[src/rtl/ram_port_arbiter_pkg.sv]
`default_nettype none
// ============================================================================
//  Module      : ram_arb_pkg
//  Description : Shared types and default sizing for the two-port block RAM
//                arbiter (state encoding, RAM command record, defaults).
//  Revision    : 1.0 - initial release
// ============================================================================
package ram_arb_pkg;

  localparam int c_def_ram_addr_bits   = 13;
  localparam int c_def_ram_width       = 8;
  localparam int c_def_max_lock_cycles = 64;

  // Arbitration state: free-for-all, or owned by one requester under lock.
  typedef enum logic [1:0] {
    IDLE = 2'd0,
    OWN0 = 2'd1,
    OWN1 = 2'd2
  } arb_state_t;

  // One RAM command at the default geometry.
  typedef struct packed {
    logic                           we;
    logic [c_def_ram_addr_bits-1:0] addr;
    logic [c_def_ram_width-1:0]     wdata;
  } ram_cmd_t;

endpackage : ram_arb_pkg
`default_nettype wire

[src/rtl/ram_port_arbiter_if.sv]
`default_nettype none
// ============================================================================
//  Module      : ram_port_arbiter_if
//  Description : Bundle of both requester ports and the block RAM port.
//                slave  = the arbiter's view, master = requesters + RAM.
//  Revision    : 1.0 - initial release
// ============================================================================
interface ram_port_arbiter_if
  import ram_arb_pkg::*;
#(
  parameter int RAM_ADDR_BITS = c_def_ram_addr_bits,
  parameter int RAM_WIDTH     = c_def_ram_width
);

  logic                     req0, req1;
  logic                     we0, we1;
  logic [RAM_ADDR_BITS-1:0] addr0, addr1;
  logic [RAM_WIDTH-1:0]     wdata0, wdata1;
  logic                     lock0, lock1;
  logic                     gnt0, gnt1;
  logic                     rvalid0, rvalid1;
  logic [RAM_WIDTH-1:0]     rdata0, rdata1;
  logic                     ram_en, ram_we;
  logic [RAM_ADDR_BITS-1:0] ram_addr;
  logic [RAM_WIDTH-1:0]     ram_wdata;
  logic [RAM_WIDTH-1:0]     ram_rdata;
  logic                     arb_bsy;

  modport slave (
    input  req0, req1, we0, we1, addr0, addr1, wdata0, wdata1, lock0, lock1,
    input  ram_rdata,
    output gnt0, gnt1, rvalid0, rvalid1, rdata0, rdata1,
    output ram_en, ram_we, ram_addr, ram_wdata, arb_bsy
  );

  modport master (
    output req0, req1, we0, we1, addr0, addr1, wdata0, wdata1, lock0, lock1,
    output ram_rdata,
    input  gnt0, gnt1, rvalid0, rvalid1, rdata0, rdata1,
    input  ram_en, ram_we, ram_addr, ram_wdata, arb_bsy
  );

endinterface : ram_port_arbiter_if
`default_nettype wire

[src/rtl/ram_port_arbiter.sv]
`default_nettype none
// ============================================================================
//  Module      : ram_port_arbiter
//  Description : Two-requester arbiter for a single block RAM port.
//                Round-robin when free, burst ownership via lock with a
//                starvation limit, registered RAM command, tagged read return.
//  Revision    : 1.0 - initial release
// ============================================================================
module ram_port_arbiter
  import ram_arb_pkg::*;
#(
  parameter int RAM_ADDR_BITS   = c_def_ram_addr_bits,
  parameter int RAM_WIDTH       = c_def_ram_width,
  parameter int MAX_LOCK_CYCLES = c_def_max_lock_cycles
) (
  input  wire logic         clk,
  input  wire logic         rst_n_sync,
  ram_port_arbiter_if.slave bus
);

  localparam int                CNT_W      = $clog2(MAX_LOCK_CYCLES + 1);
  localparam logic [CNT_W-1:0]  c_lock_max = CNT_W'(MAX_LOCK_CYCLES);
  localparam logic [CNT_W-1:0]  c_cnt_one  = CNT_W'(1);

  typedef struct packed {
    logic                     we;
    logic [RAM_ADDR_BITS-1:0] addr;
    logic [RAM_WIDTH-1:0]     wdata;
  } cmd_t;

  arb_state_t               state_q, state_d;
  logic                     last_gnt_q, last_gnt_d;   // 1 = requester 1 granted last
  logic [CNT_W-1:0]         lock_cnt_q, lock_cnt_d;
  logic                     gnt0, gnt1, gnt_any;
  cmd_t                     sel_cmd;

  logic                     ram_en_q, ram_we_q;
  logic [RAM_ADDR_BITS-1:0] ram_addr_q;
  logic [RAM_WIDTH-1:0]     ram_wdata_q;
  logic                     rd_pend_q, rd_tag_q;
  logic                     rvalid0_q, rvalid1_q;

  // Arbitration state register.
  always_ff @(posedge clk or negedge rst_n_sync) begin
    if (!rst_n_sync) begin
      state_q    <= IDLE;
      last_gnt_q <= 1'b1;
      lock_cnt_q <= '0;
    end else begin
      state_q    <= state_d;
      last_gnt_q <= last_gnt_d;
      lock_cnt_q <= lock_cnt_d;
    end
  end

  // Grant decision and next arbitration state. The grant that opens a locked
  // burst counts toward the limit when the other side is already waiting, so
  // the waiter sees at most MAX_LOCK_CYCLES grants go by.
  always_comb begin
    gnt0       = 1'b0;
    gnt1       = 1'b0;
    state_d    = state_q;
    last_gnt_d = last_gnt_q;
    lock_cnt_d = lock_cnt_q;
    unique case (state_q)
      IDLE: begin
        if (bus.req0 && (!bus.req1 || last_gnt_q)) gnt0 = 1'b1;
        else if (bus.req1)                          gnt1 = 1'b1;
        if (gnt0 && bus.lock0 && (CNT_W'(bus.req1) != c_lock_max)) begin
          state_d    = OWN0;
          lock_cnt_d = CNT_W'(bus.req1);
        end
        if (gnt1 && bus.lock1 && (CNT_W'(bus.req0) != c_lock_max)) begin
          state_d    = OWN1;
          lock_cnt_d = CNT_W'(bus.req0);
        end
      end
      OWN0: begin
        gnt0 = bus.req0;
        if (gnt0) begin
          if (!bus.lock0 || (bus.req1 && (lock_cnt_q + c_cnt_one == c_lock_max))) begin
            state_d    = IDLE;
            lock_cnt_d = '0;
          end else if (bus.req1) begin
            lock_cnt_d = lock_cnt_q + c_cnt_one;
          end
        end else if (!bus.lock0) begin
          state_d    = IDLE;
          lock_cnt_d = '0;
        end
      end
      OWN1: begin
        gnt1 = bus.req1;
        if (gnt1) begin
          if (!bus.lock1 || (bus.req0 && (lock_cnt_q + c_cnt_one == c_lock_max))) begin
            state_d    = IDLE;
            lock_cnt_d = '0;
          end else if (bus.req0) begin
            lock_cnt_d = lock_cnt_q + c_cnt_one;
          end
        end else if (!bus.lock1) begin
          state_d    = IDLE;
          lock_cnt_d = '0;
        end
      end
      default: begin
        state_d    = IDLE;
        lock_cnt_d = '0;
      end
    endcase
    if (gnt0) last_gnt_d = 1'b0;
    if (gnt1) last_gnt_d = 1'b1;
  end

  assign gnt_any = gnt0 | gnt1;
  assign sel_cmd = gnt1 ? cmd_t'{we: bus.we1, addr: bus.addr1, wdata: bus.wdata1}
                        : cmd_t'{we: bus.we0, addr: bus.addr0, wdata: bus.wdata0};

  // RAM command register and read-owner tag pipeline (grant -> RAM -> rvalid).
  always_ff @(posedge clk or negedge rst_n_sync) begin
    if (!rst_n_sync) begin
      ram_en_q    <= 1'b0;
      ram_we_q    <= 1'b0;
      ram_addr_q  <= '0;
      ram_wdata_q <= '0;
      rd_pend_q   <= 1'b0;
      rd_tag_q    <= 1'b0;
      rvalid0_q   <= 1'b0;
      rvalid1_q   <= 1'b0;
    end else begin
      ram_en_q  <= gnt_any;
      ram_we_q  <= gnt_any & sel_cmd.we;
      rd_pend_q <= gnt_any & ~sel_cmd.we;
      if (gnt_any) begin
        ram_addr_q  <= sel_cmd.addr;
        ram_wdata_q <= sel_cmd.wdata;
        rd_tag_q    <= gnt1;
      end
      rvalid0_q <= rd_pend_q & ~rd_tag_q;
      rvalid1_q <= rd_pend_q &  rd_tag_q;
    end
  end

  // Grants are forced low while reset is asserted so every output reads 0.
  assign bus.gnt0      = gnt0 & rst_n_sync;
  assign bus.gnt1      = gnt1 & rst_n_sync;
  assign bus.ram_en    = ram_en_q;
  assign bus.ram_we    = ram_we_q;
  assign bus.ram_addr  = ram_addr_q;
  assign bus.ram_wdata = ram_wdata_q;
  assign bus.rvalid0   = rvalid0_q;
  assign bus.rvalid1   = rvalid1_q;
  // Read data is the shared RAM output, masked to zero outside a return cycle.
  assign bus.rdata0    = (rvalid0_q | rvalid1_q) ? bus.ram_rdata : '0;
  assign bus.rdata1    = (rvalid0_q | rvalid1_q) ? bus.ram_rdata : '0;
  assign bus.arb_bsy   = ram_en_q | rvalid0_q | rvalid1_q;

endmodule : ram_port_arbiter
`default_nettype wire

[src/flat_wrapper.sv]
// flat-port wrapper written by rule: the top's interface ports become plain ports
module ram_port_arbiter_flat import ram_arb_pkg::*;
#(
  parameter int RAM_ADDR_BITS   = c_def_ram_addr_bits,
  parameter int RAM_WIDTH       = c_def_ram_width,
  parameter int MAX_LOCK_CYCLES = c_def_max_lock_cycles
)
  (clk, rst_n_sync, bus_req0, bus_req1, bus_we0, bus_we1, bus_addr0, bus_addr1, bus_wdata0, bus_wdata1, bus_lock0, bus_lock1, bus_ram_rdata, bus_gnt0, bus_gnt1, bus_rvalid0, bus_rvalid1, bus_rdata0, bus_rdata1, bus_ram_en, bus_ram_we, bus_ram_addr, bus_ram_wdata, bus_arb_bsy);
  ram_port_arbiter_if #(.RAM_ADDR_BITS(RAM_ADDR_BITS), .RAM_WIDTH(RAM_WIDTH)) bus_i ();
  input  wire logic clk;
  input  wire logic rst_n_sync;
  input wire logic [$bits(bus_i.req0)-1:0] bus_req0;
  input wire logic [$bits(bus_i.req1)-1:0] bus_req1;
  input wire logic [$bits(bus_i.we0)-1:0] bus_we0;
  input wire logic [$bits(bus_i.we1)-1:0] bus_we1;
  input wire logic [$bits(bus_i.addr0)-1:0] bus_addr0;
  input wire logic [$bits(bus_i.addr1)-1:0] bus_addr1;
  input wire logic [$bits(bus_i.wdata0)-1:0] bus_wdata0;
  input wire logic [$bits(bus_i.wdata1)-1:0] bus_wdata1;
  input wire logic [$bits(bus_i.lock0)-1:0] bus_lock0;
  input wire logic [$bits(bus_i.lock1)-1:0] bus_lock1;
  input wire logic [$bits(bus_i.ram_rdata)-1:0] bus_ram_rdata;
  output wire logic [$bits(bus_i.gnt0)-1:0] bus_gnt0;
  output wire logic [$bits(bus_i.gnt1)-1:0] bus_gnt1;
  output wire logic [$bits(bus_i.rvalid0)-1:0] bus_rvalid0;
  output wire logic [$bits(bus_i.rvalid1)-1:0] bus_rvalid1;
  output wire logic [$bits(bus_i.rdata0)-1:0] bus_rdata0;
  output wire logic [$bits(bus_i.rdata1)-1:0] bus_rdata1;
  output wire logic [$bits(bus_i.ram_en)-1:0] bus_ram_en;
  output wire logic [$bits(bus_i.ram_we)-1:0] bus_ram_we;
  output wire logic [$bits(bus_i.ram_addr)-1:0] bus_ram_addr;
  output wire logic [$bits(bus_i.ram_wdata)-1:0] bus_ram_wdata;
  output wire logic [$bits(bus_i.arb_bsy)-1:0] bus_arb_bsy;
  assign bus_i.req0 = bus_req0;
  assign bus_i.req1 = bus_req1;
  assign bus_i.we0 = bus_we0;
  assign bus_i.we1 = bus_we1;
  assign bus_i.addr0 = bus_addr0;
  assign bus_i.addr1 = bus_addr1;
  assign bus_i.wdata0 = bus_wdata0;
  assign bus_i.wdata1 = bus_wdata1;
  assign bus_i.lock0 = bus_lock0;
  assign bus_i.lock1 = bus_lock1;
  assign bus_i.ram_rdata = bus_ram_rdata;
  assign bus_gnt0 = bus_i.gnt0;
  assign bus_gnt1 = bus_i.gnt1;
  assign bus_rvalid0 = bus_i.rvalid0;
  assign bus_rvalid1 = bus_i.rvalid1;
  assign bus_rdata0 = bus_i.rdata0;
  assign bus_rdata1 = bus_i.rdata1;
  assign bus_ram_en = bus_i.ram_en;
  assign bus_ram_we = bus_i.ram_we;
  assign bus_ram_addr = bus_i.ram_addr;
  assign bus_ram_wdata = bus_i.ram_wdata;
  assign bus_arb_bsy = bus_i.arb_bsy;
  ram_port_arbiter #(.RAM_ADDR_BITS(RAM_ADDR_BITS), .RAM_WIDTH(RAM_WIDTH), .MAX_LOCK_CYCLES(MAX_LOCK_CYCLES)) u_core (.clk(clk), .rst_n_sync(rst_n_sync), .bus(bus_i));
endmodule
[config.mk]
export PLATFORM = ihp-sg13g2
export DESIGN_NAME = ram_port_arbiter_flat
export DESIGN_NICKNAME = d
export VERILOG_FILES = /design/src/rtl/ram_port_arbiter_pkg.sv /design/src/rtl/ram_port_arbiter_if.sv /design/src/rtl/ram_port_arbiter.sv /design/src/flat_wrapper.sv
export SDC_FILE = /design/constraint.sdc
export NUM_CORES = 1
export LEC_CHECK = 0
export CORE_MARGIN = 24
export CORE_UTILIZATION = 35
export CTS_CLUSTER_SIZE = 6
export DETAILED_ROUTE_END_ITERATION = 6
export DONT_BUFFER_PORTS = 1
export PLACE_DENSITY = 0.58
export SLEW_MARGIN = 30
export SYNTH_ARGS = -nofsm -noshare
export SYNTH_HDL_FRONTEND = slang
export SYNTH_SLANG_ARGS = --single-unit
[constraint.sdc]
create_clock -name clk -period 1.4 [get_ports clk]
set_clock_uncertainty 0.15 [all_clocks]
set_input_delay 0.14 -clock clk [delete_from_list [all_inputs] [get_ports clk]]
set_output_delay 0.14 -clock clk [all_outputs]
set_load 0.02 [all_outputs]
# After elaboration in Yosys (flattened, before gate mapping)

Index checks and enable logic that the tools add are counted.

Logic and storage cells: 80
Output and inout port bits: 44
Input port bits: 58
Register bits: 37

Eq/ne operators: 10
Multiplexer cells: 31
Bitwise operators: 12
Add/sub/neg operators: 1
Reduce and logical (&&, ||, !) cells: 15

Operators by type and width:

| kind                                                 | number |
|---|---|
| 2-to-1 mux 7 bit                                     | 10 |
| 2-to-1 mux 22 bit                                    | 1 |
| case mux 7 bit (3 select lines)                      | 1 |
| 2-to-1 mux 2 bit                                     | 8 |
| AND reduction 5 bit                                  | 2 |
| 2-to-1 mux 8 bit                                     | 1 |
| != test 4 x 3 -> 1 bit (second input constant)       | 2 |
| adder 7 x 1 -> 7 bit (second input constant)         | 1 |
| equality test 7 bit (second input constant)          | 1 |
| 2-to-1 mux 1 bit                                     | 7 |
| AND 1 bit                                            | 6 |
| != test 3 x 2 -> 1 bit (second input constant)       | 2 |
| != test 3 bit (second input constant)                | 2 |
| case mux 2 bit (3 select lines)                      | 1 |
| logical AND 1 bit                                    | 5 |
| bitwise OR 1 bit                                     | 4 |
| case mux 1 bit (2 select lines)                      | 2 |
| zero test 1 bit                                      | 3 |
| logical OR 1 bit                                     | 3 |
| != test 3 x 1 -> 1 bit (second input constant)       | 1 |
| equality test 2 x 1 -> 1 bit (second input constant) | 1 |
| equality test 2 bit (second input constant)          | 1 |
| zero test 2 bit                                      | 1 |
| NOT 1 bit                                            | 2 |
| nonzero test 2 bit                                   | 1 |

# Logic depth before layout (Yosys ltp)

Gate-level depths: netlist of the first run.

Word-level depth: 9
Depth in mapped cells: 7
Depth with buffers taken out: 5

# Worst setup path after synthesis of the first run

No wires, ideal clock.

Path kind: flip-flop to flip-flop
Start: reg u_core.state_q[1]
End: reg u_core.lock_cnt_q[0]
Data required time: 1128 ps
Data arrival time: 973 ps
Setup time: 122 ps
Slack: 155 ps
Period minus slack after synthesis: 1245 ps
Stages on the path, launching flop included: 7
Path buffers: 2
Path through: dfrbpq_1 buf_8 nand3b_1 a21o_1 a221oi_1 buf_4 mux2_1

Cells in the longest elaborated chain, start to end: 3
Elaborated cells on any way between the ends: 10
Classes of those cells: eq/ne (7); mux (1); reduce/logical (2)

Ends and longest elaborated chain:

| element                                                  | RTL line               | text |
|---|---|---|
| start, declared                                          | ram_port_arbiter.sv:31 | `arb_state_t state_q, state_d;` |
| start signal, assigned                                   | ram_port_arbiter.sv:50 | `state_q <= state_d;` |
| equality test 2 x 1 -> 1 bit (tied with other cells)     | ram_port_arbiter.sv:65 | `unique case (state_q)` |
| != test 4 x 3 -> 1 bit (no line) (tied with other cells) | --                     |  |
| AND reduction 5 bit (no line)                            | --                     |  |
| end signal, assigned                                     | ram_port_arbiter.sv:52 | `lock_cnt_q <= lock_cnt_d;` |
| end, declared                                            | ram_port_arbiter.sv:33 | `logic [CNT_W-1:0] lock_cnt_q, lock_cnt_d;` |

Several ways; a longest one is shown, not always the timed one.
A chain may end at the register's enable or synchronous reset.

# Worst setup path in the final report of the first run

Start: in bus_req1
End: out bus_gnt0

Cells in the longest elaborated chain, start to end: 7

Ends and longest elaborated chain:

| element                         | RTL line                | text |
|---|---|---|
| start, declared                 | flat_wrapper.sv:13      | `input wire logic [$bits(bus_i.req1)-1:0] bus_req1;` |
| zero test 1 bit                 | ram_port_arbiter.sv:67  | `if (bus.req0 && (!bus.req1 \|\| last_gnt_q)) gnt0 = 1'b1;` |
| logical OR 1 bit                | ram_port_arbiter.sv:67  |  |
| logical AND 1 bit               | ram_port_arbiter.sv:67  |  |
| 2-to-1 mux 1 bit                | ram_port_arbiter.sv:67  |  |
| 2-to-1 mux 1 bit                | ram_port_arbiter.sv:65  |  |
| case mux 1 bit (2 select lines) | ram_port_arbiter.sv:65  |  |
| AND 1 bit                       | ram_port_arbiter.sv:145 | `assign bus.gnt0 = gnt0 & rst_n_sync;` |
| end, declared                   | flat_wrapper.sv:23      | `output wire logic [$bits(bus_i.gnt0)-1:0] bus_gnt0;` |

No other way between the ends. The select of a mux whose other input is x is not followed.

==> impl_metrics.env, run 1 <==
export IMPL_status="finished, violations left"
export IMPL_violations="fanout limit"
export IMPL_diodes=0
export IMPL_power_switching_share_pct=30.5
export IMPL_drv_slew=0
export IMPL_start_kind="input pin"
export IMPL_grt_max_degree=40
export IMPL_yosys_area_share_simple_pct=15.5
export IMPL_min_path_type="input pin to flip-flop"
export IMPL_io_pins=102
export IMPL_grt_pass1_vias=1707
export IMPL_clock_latency_ps=230
export IMPL_power_switching_mw=1.18
export IMPL_fin_area_um2=4490
export IMPL_timing_final_hold_violations=0
export IMPL_drt_metal2_wl_um=4400
export IMPL_clock_power_share_pct=12.4
export IMPL_layout_drive_gt1_share_pct=8.80
export IMPL_nets=341
export IMPL_dr_first_iter_drc_count=117
export IMPL_rows=25
export IMPL_synth_compound_area_share_pct=19.9
export IMPL_synth_comb_area_leader="compound AO/OA/AOI/OAI gates"
export IMPL_drv_fanout=1
export IMPL_syn_to_final_growth_pct=34.8
export IMPL_crit_fanout=7
export IMPL_p_per_area_nw_per_um2=861
export IMPL_fill_cells=517
export IMPL_portBuffers=0
export IMPL_synth_avg_cell_area_um2=16.0
export IMPL_finalNonFillerCells=284
export IMPL_ir_drop_v=0.00476
export IMPL_endpoint_kind="primary output"
export IMPL_internal_power_mw=2.69
export IMPL_fmaxAchievable_mhz=752
export IMPL_dr_pass1_iters=4
export IMPL_grt_use_total_pct=5.47
export IMPL_synth_xor_xnor_area_share_pct=0
export IMPL_cts_path_max_buffers=2
export IMPL_die_y_um=146
export IMPL_synth_seq_cells=37
export IMPL_routabilityCongestion=0.571
export IMPL_worstPathCellList="dlygate4sd3_1 -> nor2b_2 -> a21oi_2 -> buf_8 -> buf_4 -> and2_2"
export IMPL_dr_total_vias=1699
export IMPL_dr_wl_metal4_um=177
export IMPL_cts_tree="built"
export IMPL_finalCritPeriodShare_pct=95.0
export IMPL_drt_wirelength_per_cell_um=29.7
export IMPL_ys_seq_area_share_pct=54.4
export IMPL_crit_slowest_cell="dlygate4sd3_1"
export IMPL_initial_utilization_pct=36.2
export IMPL_leakage_nw=331
export IMPL_core_um2=9210
export IMPL_grt_pass1_wl_um=12600
export IMPL_power_frac_comb_pct=25.8
export IMPL_layout_common_cells="dlygate4sd3_1, o21ai_1, dfrbpq_1, inv_1, a22oi_1"
export IMPL_synth_cells=208
export IMPL_tightest_slew_ps=364
export IMPL_synth_cell_area_um2=3330
export IMPL_arrival_ps=1040
export IMPL_yosys_mux_area_fraction_pct=1.09
export IMPL_timing_final_crit_period_ps=1330
export IMPL_clk_pin_slew_ps=40
export IMPL_antenna_found_initial=0
export IMPL_worstPathRequired_ps=1110
export IMPL_grt_ovfl_total=0
export IMPL_layout_commonest_cell="dlygate4sd3_1"
export IMPL_htree_levels=3
export IMPL_viasPerCell=5.98
export IMPL_root_buffer="buf_4"
export IMPL_route_detailed_drc=0
export IMPL_pwr_share_seq_pct=61.9
export IMPL_die_area_um2=21200
export IMPL_numCtsBuffers=9
export IMPL_synth_cell_types=24
export IMPL_yosys_warnings=1
export IMPL_max_slew_margin_pct=85.5
export IMPL_final_util_pct=48.8
export IMPL_slowest_delay_ps=360
export IMPL_cts_sinks=37
export IMPL_setup_viol=0
export IMPL_ant_nets=0
export IMPL_tap_cells=0
export IMPL_maxCapViolCount=0
export IMPL_postPlaceCellArea_um2=3400
export IMPL_place_inst=217
export IMPL_wl_metal3_um=3870
export IMPL_crit_type="input pin to primary output"
export IMPL_routed_wl_um=8440
export IMPL_hpwl_um=5960
export IMPL_finalSetupTns_ps=0
export IMPL_synth_fp_nets=266
export IMPL_die_w_um=146
sequential cells by signal, summed over array words and instances, names as in the netlist, 2 cells and up:
register / count
u_core.bus.ram_wdata: 8
u_core.state_q: 2
u_core.lock_cnt_q: 7
u_core.bus.ram_addr: 13
stage by stage:
stage,power (mW),hold slack [ps],setup WS (ps)
after floorplan,2.96,71.3,155
after global placement,3.24,76.7,97.6
after detailed placement,3.24,75.5,93.2
after CTS,3.82,-130,0.813
after global routing,4.09,64.8,-0.991
final,3.87,46.4,70.4
per-layer routing:
layer | GRT usage [%] | vias to the layer above | share of wire, %
Metal3 | 8.63 | 36 | 46
Metal5 | 0 | - | 0
Metal2 | 13.8 | 786 | 52
Metal1 | - | 877 | -
Metal4 | 0 | 0 | 2.1
timing repair:
item | 4_1_cts | 5_1_grt
setup buffers | 1 | 3
endpoints found under the setup margin | 1 | 5
endpoints found under the hold margin | 63 | 38
gates resized for setup | 3 | 8
pin swaps | 1 | 2
hold buffers | 48 | 3
cell families (layout without fill, tap and decap cells):
| group | count (synthesis) | after routing |
|---|---|---|
| mux | 2 | 2 |
| buf+inv | 45 | 121 |
| compound gates | 67 | 67 |
| flops | 37 | 37 |
| simple gates | 57 | 57 |
Yosys cell counts:
master	count	share of area (%)
a21o_1	1	0.38
a21oi_1	5	1.4
a21oi_2	1	0.44
a221oi_1	1	0.44
a22oi_1	23	7.5
and2_1	8	2.2
and3_1	1	0.38
and4_1	1	0.44
buf_1	12	2.6
buf_2	3	0.82
buf_4	1	0.44
buf_8	1	0.71
dfrbpq_1	37	54
inv_1	28	4.6
mux2_1	2	1.1
nand2_1	6	1.3
nand2b_1	10	2.7
nand3_1	2	0.54
nand3b_1	3	1.1
nor2_1	9	2.0
nor2b_1	14	3.8
nor4_1	2	0.65
o21ai_1	36	9.8
or2_2	1	0.33
final cells by class:
type	instances	area (um^2)	share of cell area, %
flip-flops and latches	37	1820	40.4
multi-input cells	126	1220	27.2
repair buffers	81	1160	25.7
inverters	28	152	3.39
clock buffers	9	131	2.91
clock inverters	3	16.3	0.363
path summary, 6_finish.rpt:
check | from | end | slack [ps] | depth (start not counted)
max in group asynchronous | rst_n_sync | u_core.lock_cnt_q[1]$_DFFE_PN0P_ | 640 | 2
max | bus_req1 | bus_gnt0 | 70 | 6
min | bus_req1 | u_core.last_gnt_q$_DFFE_PN1P_ | 50 | 4
min in group asynchronous | rst_n_sync | u_core.bus.ram_addr[10]$_DFFE_PN0P_ | 430 | 2
max reg2reg | u_core.state_q[0]$_DFFE_PN0P_ | u_core.lock_cnt_q[0]$_DFFE_PN0P_ | 90 | 6
min reg2reg | u_core.rd_pend_q$_DFF_PN0_ | u_core.bus.rvalid1$_DFF_PN0_ | 110 | 1
worst max-delay path: cells and delay by family:
kind,cells,cell delay [ps]
AOI/OAI and AO/OA,1,100
buffers and inverters,3,550
and+or+nand+nor,2,250
power groups by stage:
stage	Combinational, mW	Sequential, mW	Clock, mW
final	0.997	2.39	0.478
after global routing	1.11	2.45	0.539
after CTS	0.922	2.40	0.492
after floorplan	0.654	2.31	0
after detailed placement	0.836	2.41	0
after global placement	0.819	2.42	0
Power figures use the tool's default switching activity.
==> run 2: changes to the inputs <==
- BUFFER_PORTS_ARGS: unset -> -buffer_cell sg13g2_buf_2
- CORE_MARGIN: 24 -> 22
- DONT_BUFFER_PORTS: 1 -> unset
- PLACE_DENSITY: 0.58 -> 0.71
==> run 2 against run 1 <==
The flow now finishes without violations; global-route usage rose by 1.3 points; setup slack got worse by 41 ps; critical path depth did not move; combinational power rose by 75%; final cell count rose by 40%; worst hold slack improved by 18 ps; power rose by 13%; clock power barely moved; register-to-register slack got worse by 60 ps; die area fell by 5.4%.
==> impl_metrics.env, run 2 (synthesis results as in run 1) <==
export IMPL_routed_wl_um=10600
export IMPL_dr_first_iter_drc_count=122
export IMPL_leakage_nw=284
export IMPL_drt_metal2_wl_um=5640
export IMPL_grt_pass1_wl_um=14500
export IMPL_slowest_delay_ps=220
export IMPL_setup_viol=0
export IMPL_clk_pin_slew_ps=40
export IMPL_worstPathCellList="nand2b_1 -> a21oi_2 -> buf_8 -> buf_4 -> and2_1 -> buf_8"
export IMPL_finalCritPeriodShare_pct=97.9
export IMPL_numCtsBuffers=9
export IMPL_viasPerCell=5.57
export IMPL_ir_drop_v=0.00548
export IMPL_fmaxAchievable_mhz=730
export IMPL_htree_levels=3
export IMPL_crit_start="u_core.state_q[0]$_DFFE_PN0P_"
export IMPL_largest_reg_flops=13
export IMPL_p_per_area_nw_per_um2=793
export IMPL_diodes=0
export IMPL_arrival_ps=1080
export IMPL_endpoint_kind="primary output"
export IMPL_drv_slew=0
export IMPL_finalSetupTns_ps=0
export IMPL_path_common_cell="buf_8"
export IMPL_cts_path_max_buffers=2
export IMPL_crit_type="flip-flop to primary output"
export IMPL_crit_slowest_cell="dfrbpq_2"
export IMPL_drv_fanout=0
export IMPL_io_pins=102
export IMPL_timing_final_crit_period_ps=1370
export IMPL_clock_latency_ps=220
export IMPL_timing_final_hold_violations=0
export IMPL_finalNonFillerCells=397
export IMPL_post_place_ws_ps=67.1
export IMPL_initial_utilization_pct=36.2
export IMPL_layout_drive_gt1_share_pct=32.5
export IMPL_layout_commonest_cell="buf_2"
export IMPL_routabilityCongestion=0.584
export IMPL_grt_ovfl_total=0
export IMPL_crit_reg2reg_launch="u_core.state_q[1]$_DFFE_PN0P_"
export IMPL_drt_wirelength_per_cell_um=26.8
export IMPL_dr_total_vias=2210
export IMPL_grt_use_total_pct=6.76
export IMPL_routed_top_layer="Metal4"
export IMPL_ant_nets=0
export IMPL_start_kind="flip-flop"
export IMPL_tightest_slew_ps=183
export IMPL_cts_tree="built"
export IMPL_core_um2=9210
export IMPL_portBuffers=101
export IMPL_place_inst=319
export IMPL_holdWs_ps=64.6
export IMPL_grt_pass1_vias=2081
export IMPL_layout_common_cells="buf_2, dlygate4sd3_1, o21ai_1, buf_1, dfrbpq_1"
export IMPL_wl_metal3_um=4740
export IMPL_dr_wl_metal4_um=249
export IMPL_status="completed"
export IMPL_hpwl_um=7060
export IMPL_crit_fanout=8
export IMPL_setup_slack_ps=29.6
export IMPL_route_detailed_drc=0
export IMPL_dr_pass1_iters=4
export IMPL_root_buffer="buf_4"
export IMPL_die_y_um=142
export IMPL_tap_cells=0
export IMPL_fin_total_pwr_mw=4.36
export IMPL_cp_top_family="buffers and inverters"
export IMPL_syn_to_final_growth_pct=64.8
export IMPL_worstPathRequired_ps=1110
export IMPL_max_slew_margin_pct=92.7
export IMPL_die_area_um2=20000
export IMPL_rows=25
export IMPL_nets=454
export IMPL_min_path_type="input pin to flip-flop"
export IMPL_critical_path_buf_inv_count=3
export IMPL_maxCapViolCount=0
export IMPL_hold_start="bus_lock0"
export IMPL_cts_sinks=37
export IMPL_rsz0062_at_grt="true"
export IMPL_die_w_um=142
export IMPL_grt_max_degree=9
export IMPL_antenna_found_initial=0
[run 2: metrics by stage]
step | cell area, um^2 | util, %
floorplan | 3330 | -
global placement | 4300 | 46.7
detailed placement | 4300 | 46.7
CTS | 5330 | 57.8
global route | 5490 | 59.6
finish | 5490 | 59.6
[run 2: final timing paths]
kind / endpoint / slack, ps / cells after the start
worst min register to register: u_core.bus.rvalid0$_DFF_PN0_ / 120 / 1
max in group asynchronous: u_core.bus.ram_addr[1]$_DFFE_PN0P_ / 290 / 4
worst max-delay path: bus_gnt1 / 30 / 6
worst min-delay path: u_core.state_q[0]$_DFFE_PN0P_ / 60 / 5
min in group asynchronous: u_core.bus.ram_wdata[2]$_DFFE_PN0P_ / 360 / 2
worst max register to register: u_core.lock_cnt_q[5]$_DFFE_PN0P_ / 30 / 8
[run 2: layout make-up]
| type | instances | area, um^2 |
|---|---|---|
| clock buffers | 9 | 131 |
| clock inverters | 3 | 16.3 |
| fillers | 460 | 3720 |
| inverters | 28 | 152 |
| multi-input cells | 126 | 1240 |
| flip-flops and latches | 37 | 1820 |
| repair buffers | 194 | 2140 |
[run 2: timing repair]
| action | 4_1_cts | 5_1_grt |
|---|---|---|
| hold buffers | 45 | 1 |
| endpoints found under the setup margin | 2 | 22 |
| endpoints found under the hold margin | 27 | 1 |
| setup buffers | 14 | 9 |
| pin swaps | 0 | 1 |
| resized for setup | 7 | 15 |
[run 2: report_power, final]
group          total (mW)  switching (mW)  internal [mW]
clock               0.480           0.238          0.242
sequential           2.14           0.154           1.98
combinational        1.74           0.964          0.773
[run 2: worst min-delay path, delay by kind of cell]
kind / cells / cell delay (ps)
buffers and inverters: 1 / 70
and+or+nand+nor: 4 / 190
[run 2: layer usage]
layer	global-route usage [%]	up-vias
Metal1	-	1105
Metal2	16.5	1050
Metal3	11.0	55
Metal4	0.165	0
Metal5	0	-
==> run 3: changes to the inputs <==
- ABC_AREA: unset -> 1
- CELL_PAD_IN_SITES_DETAIL_PLACEMENT: unset -> 1
- CELL_PAD_IN_SITES_GLOBAL_PLACEMENT: unset -> 1
- CORE_MARGIN: 22 -> 25
- PLACE_DENSITY: 0.71 -> 0.89
==> run 3 against run 2 <==
Final cell count is 2.3% higher; die area is 11% higher; critical endpoint is now u_core.bus.ram_addr[0]$_DFFE_PN0P_; largest power group unchanged; sequential share of layout area grew 0.83 points.
==> impl_metrics.env, run 3 <==
export IMPL_routed_wl_um=13000
export IMPL_synth_cell_types=23
export IMPL_drt_wirelength_per_cell_um=32.0
export IMPL_min_path_type="input pin to flip-flop"
export IMPL_synth_seq_cells=37
export IMPL_rr_endpoint="u_core.bus.ram_addr[0]$_DFFE_PN0P_"
export IMPL_tightest_slew_ps=251
export IMPL_wl_metal3_um=5320
export IMPL_die_y_um=149
export IMPL_fill_cells=649
export IMPL_yosys_warnings=1
export IMPL_yosys_top_cells_area="dfrbpq_1, nand2_1, nand3_1"
export IMPL_synth_avg_cell_area_um2=14.5
export IMPL_internal_power_mw=3.09
export IMPL_clock_latency_ps=230
export IMPL_finalNonFillerCells=406
export IMPL_timing_final_crit_period_ps=1300
export IMPL_start_kind="flip-flop"
export IMPL_crit_reg2reg_launch="u_core.state_q[1]$_DFFE_PN0P_"
export IMPL_largest_reg_flops=13
export IMPL_synthTopCellsByCount="nand2_1, dfrbpq_1, nand3_1"
export IMPL_p_per_area_nw_per_um2=899
export IMPL_crit_start="u_core.state_q[1]$_DFFE_PN0P_"
export IMPL_finalSetupTns_ps=0
export IMPL_synth_fp_nets=297
export IMPL_dr_first_iter_drc_count=212
export IMPL_hold_path_depth=4
export IMPL_viasPerCell=5.51
export IMPL_crit_fanout=7
export IMPL_grt_pass1_vias=2455
export IMPL_htree_levels=3
export IMPL_crit_type="flip-flop to flip-flop"
export IMPL_rows=25
export IMPL_power_switching_share_pct=35.8
export IMPL_max_slew_margin_pct=90.0
export IMPL_dr_pass1_iters=4
export IMPL_synth_cells=239
export IMPL_tap_cells=0
export IMPL_io_pins=102
export IMPL_cts_path_max_buffers=2
export IMPL_synth_cell_area_um2=3460
export IMPL_grt_max_degree=9
export IMPL_die_w_um=149
export IMPL_pwr_share_seq_pct=46.9
export IMPL_portBuffers=101
export IMPL_routabilityCongestion=0.627
export IMPL_leakage_nw=249
export IMPL_syn_to_final_growth_pct=54.6
export IMPL_cp_endpoint="u_core.bus.ram_addr[0]$_DFFE_PN0P_"
export IMPL_dr_wl_metal4_um=883
export IMPL_maxCapViolCount=0
export IMPL_drt_metal2_wl_um=6780
export IMPL_rr_worst_depth=9
export IMPL_synth_top_cell_by_area="dfrbpq_1"
export IMPL_layout_drive_gt1_share_pct=32.3
export IMPL_power_frac_comb_pct=42.1
export IMPL_hpwl_um=8800
export IMPL_layout_commonest_cell="buf_2"
export IMPL_fin_area_um2=5350
export IMPL_fmaxAchievable_mhz=768
export IMPL_setup_viol=0
export IMPL_diodes=0
export IMPL_ys_seq_area_share_pct=52.4
export IMPL_grt_use_total_pct=7.92
export IMPL_nets=463
export IMPL_drv_slew=0
export IMPL_yosysTopAreaCellShare_pct=52.4
export IMPL_ir_drop_v=0.0158
export IMPL_ant_nets=0
export IMPL_yosysMostFrequentCell="nand2_1"
export IMPL_initial_utilization_pct=37.0
export IMPL_antenna_found_initial=0
export IMPL_worstPathRequired_ps=1340
export IMPL_multi_input_area_um2=1420
export IMPL_route_detailed_drc=0
export IMPL_place_inst=349
export IMPL_status="completed"
export IMPL_final_util_pct=57.3
export IMPL_endpoint_kind="flip-flop"
export IMPL_root_buffer="buf_4"
export IMPL_die_area_um2=22300
export IMPL_core_um2=9340
export IMPL_drv_fanout=0
export IMPL_finalCritPeriodShare_pct=93.1
export IMPL_power_switching_mw=1.72
export IMPL_layout_common_cells="buf_2, nand2_1, dlygate4sd3_1, dfrbpq_1, inv_1"
export IMPL_timing_final_hold_violations=0
export IMPL_clock_power_share_pct=11.0
export IMPL_dr_total_vias=2237
export IMPL_postPlaceCellArea_um2=4450
export IMPL_cts_sinks=37
export IMPL_reg2reg_slack_ps=100
export IMPL_ys_flop_type="dfrbpq_1"
export IMPL_grt_ovfl_total=0
export IMPL_clk_pin_slew_ps=50
export IMPL_numCtsBuffers=9
export IMPL_regArea_um2=1810
export IMPL_grt_pass1_wl_um=18800
export IMPL_cts_tree="built"
export IMPL_arrival_ps=1240
[run 3: changes by cell type after synthesis, moves of 7 or more]
cell / delta
nand2b_1: -8
a22oi_1: -15
nand2_1: +70
and2_1: -7
inv_1: -7
nand3_1: +20
o21ai_1: -21
[run 3: final cells by class]
class | count | share of cell area, %
clock buffers | 9 | 2.44
clock inverters | 3 | 0.305
inverters | 23 | 2.47
multi-input cells | 165 | 26.4
flip-flops and latches | 37 | 33.9
repair buffers | 169 | 34.4
[run 3: how the worst min path moves through the flow]
stage	start	end	slack (ps)
final	bus_we1	u_core.rd_pend_q$_DFF_PN0_	7
after global routing	bus_we1	u_core.rd_pend_q$_DFF_PN0_	30
after CTS	bus_we1	u_core.rd_pend_q$_DFF_PN0_	10
after detailed placement	u_core.rd_tag_q$_DFFE_PN0P_	u_core.bus.rvalid0$_DFF_PN0_	110
after global placement	u_core.rd_pend_q$_DFF_PN0_	u_core.bus.rvalid1$_DFF_PN0_	100
after floorplan	rst_n_sync	u_core.bus.ram_addr[0]$_DFFE_PN0P_	90
[run 3: metal layers]
metal   GRT usage, %  share of wire, %  up-vias
Metal3          11.3                41       69
Metal2          20.1                52     1046
Metal5             0                 0        -
Metal1             -                 -     1122
Metal4          1.52               6.8        0
[run 3: cells by family after synthesis]
group | count (synthesis) | synth area share, %
AOI/OAI and AO/OA | 30 | 8.48
and+or+nand+nor | 130 | 29.8
DFF | 37 | 52.4
xor gates and xnor gates | 5 | 2.10
buffers and inverters | 37 | 7.29
[run 3: critical path, cell delays in order (launching register included)]
cell and delay (ps):
dfrbpq_1 220, nor2_2 100, inv_1 60, nor2_1 90
nand2_1 100, nand2_2 60, nor2_2 80, buf_2 140
nand2_1 50, nand3_1 140
[run 3: through the flow]
step | setup WS, ps | power, mW | hold WS [ps]
3_3_place_gp | 117 | 4.01 | 99.5
2_1_floorplan | 257 | 3.29 | 87.0
4_1_cts | 25.9 | 4.67 | 10.1
5_1_grt | -26.0 | 5.09 | 34.2
6_report | 97.2 | 4.81 | 7.36
3_5_place_dp | 54.3 | 4.10 | 108
[run 3: what timing repair did]
action	in CTS	in global routing
hold buffers	43	0
gates resized for setup	0	12
setup buffers	0	2
setup endpoints to repair	0	29
endpoints found under the hold margin	24	0
[run 3: power groups by stage]
stage	registers (mW)	logic [mW]	clock network, mW
final	2.26	2.02	0.531
after global routing	2.30	2.21	0.582
after CTS	2.24	1.92	0.509
after detailed placement	2.25	1.84	0
after global placement	2.24	1.78	0
after floorplan	2.41	0.882	0
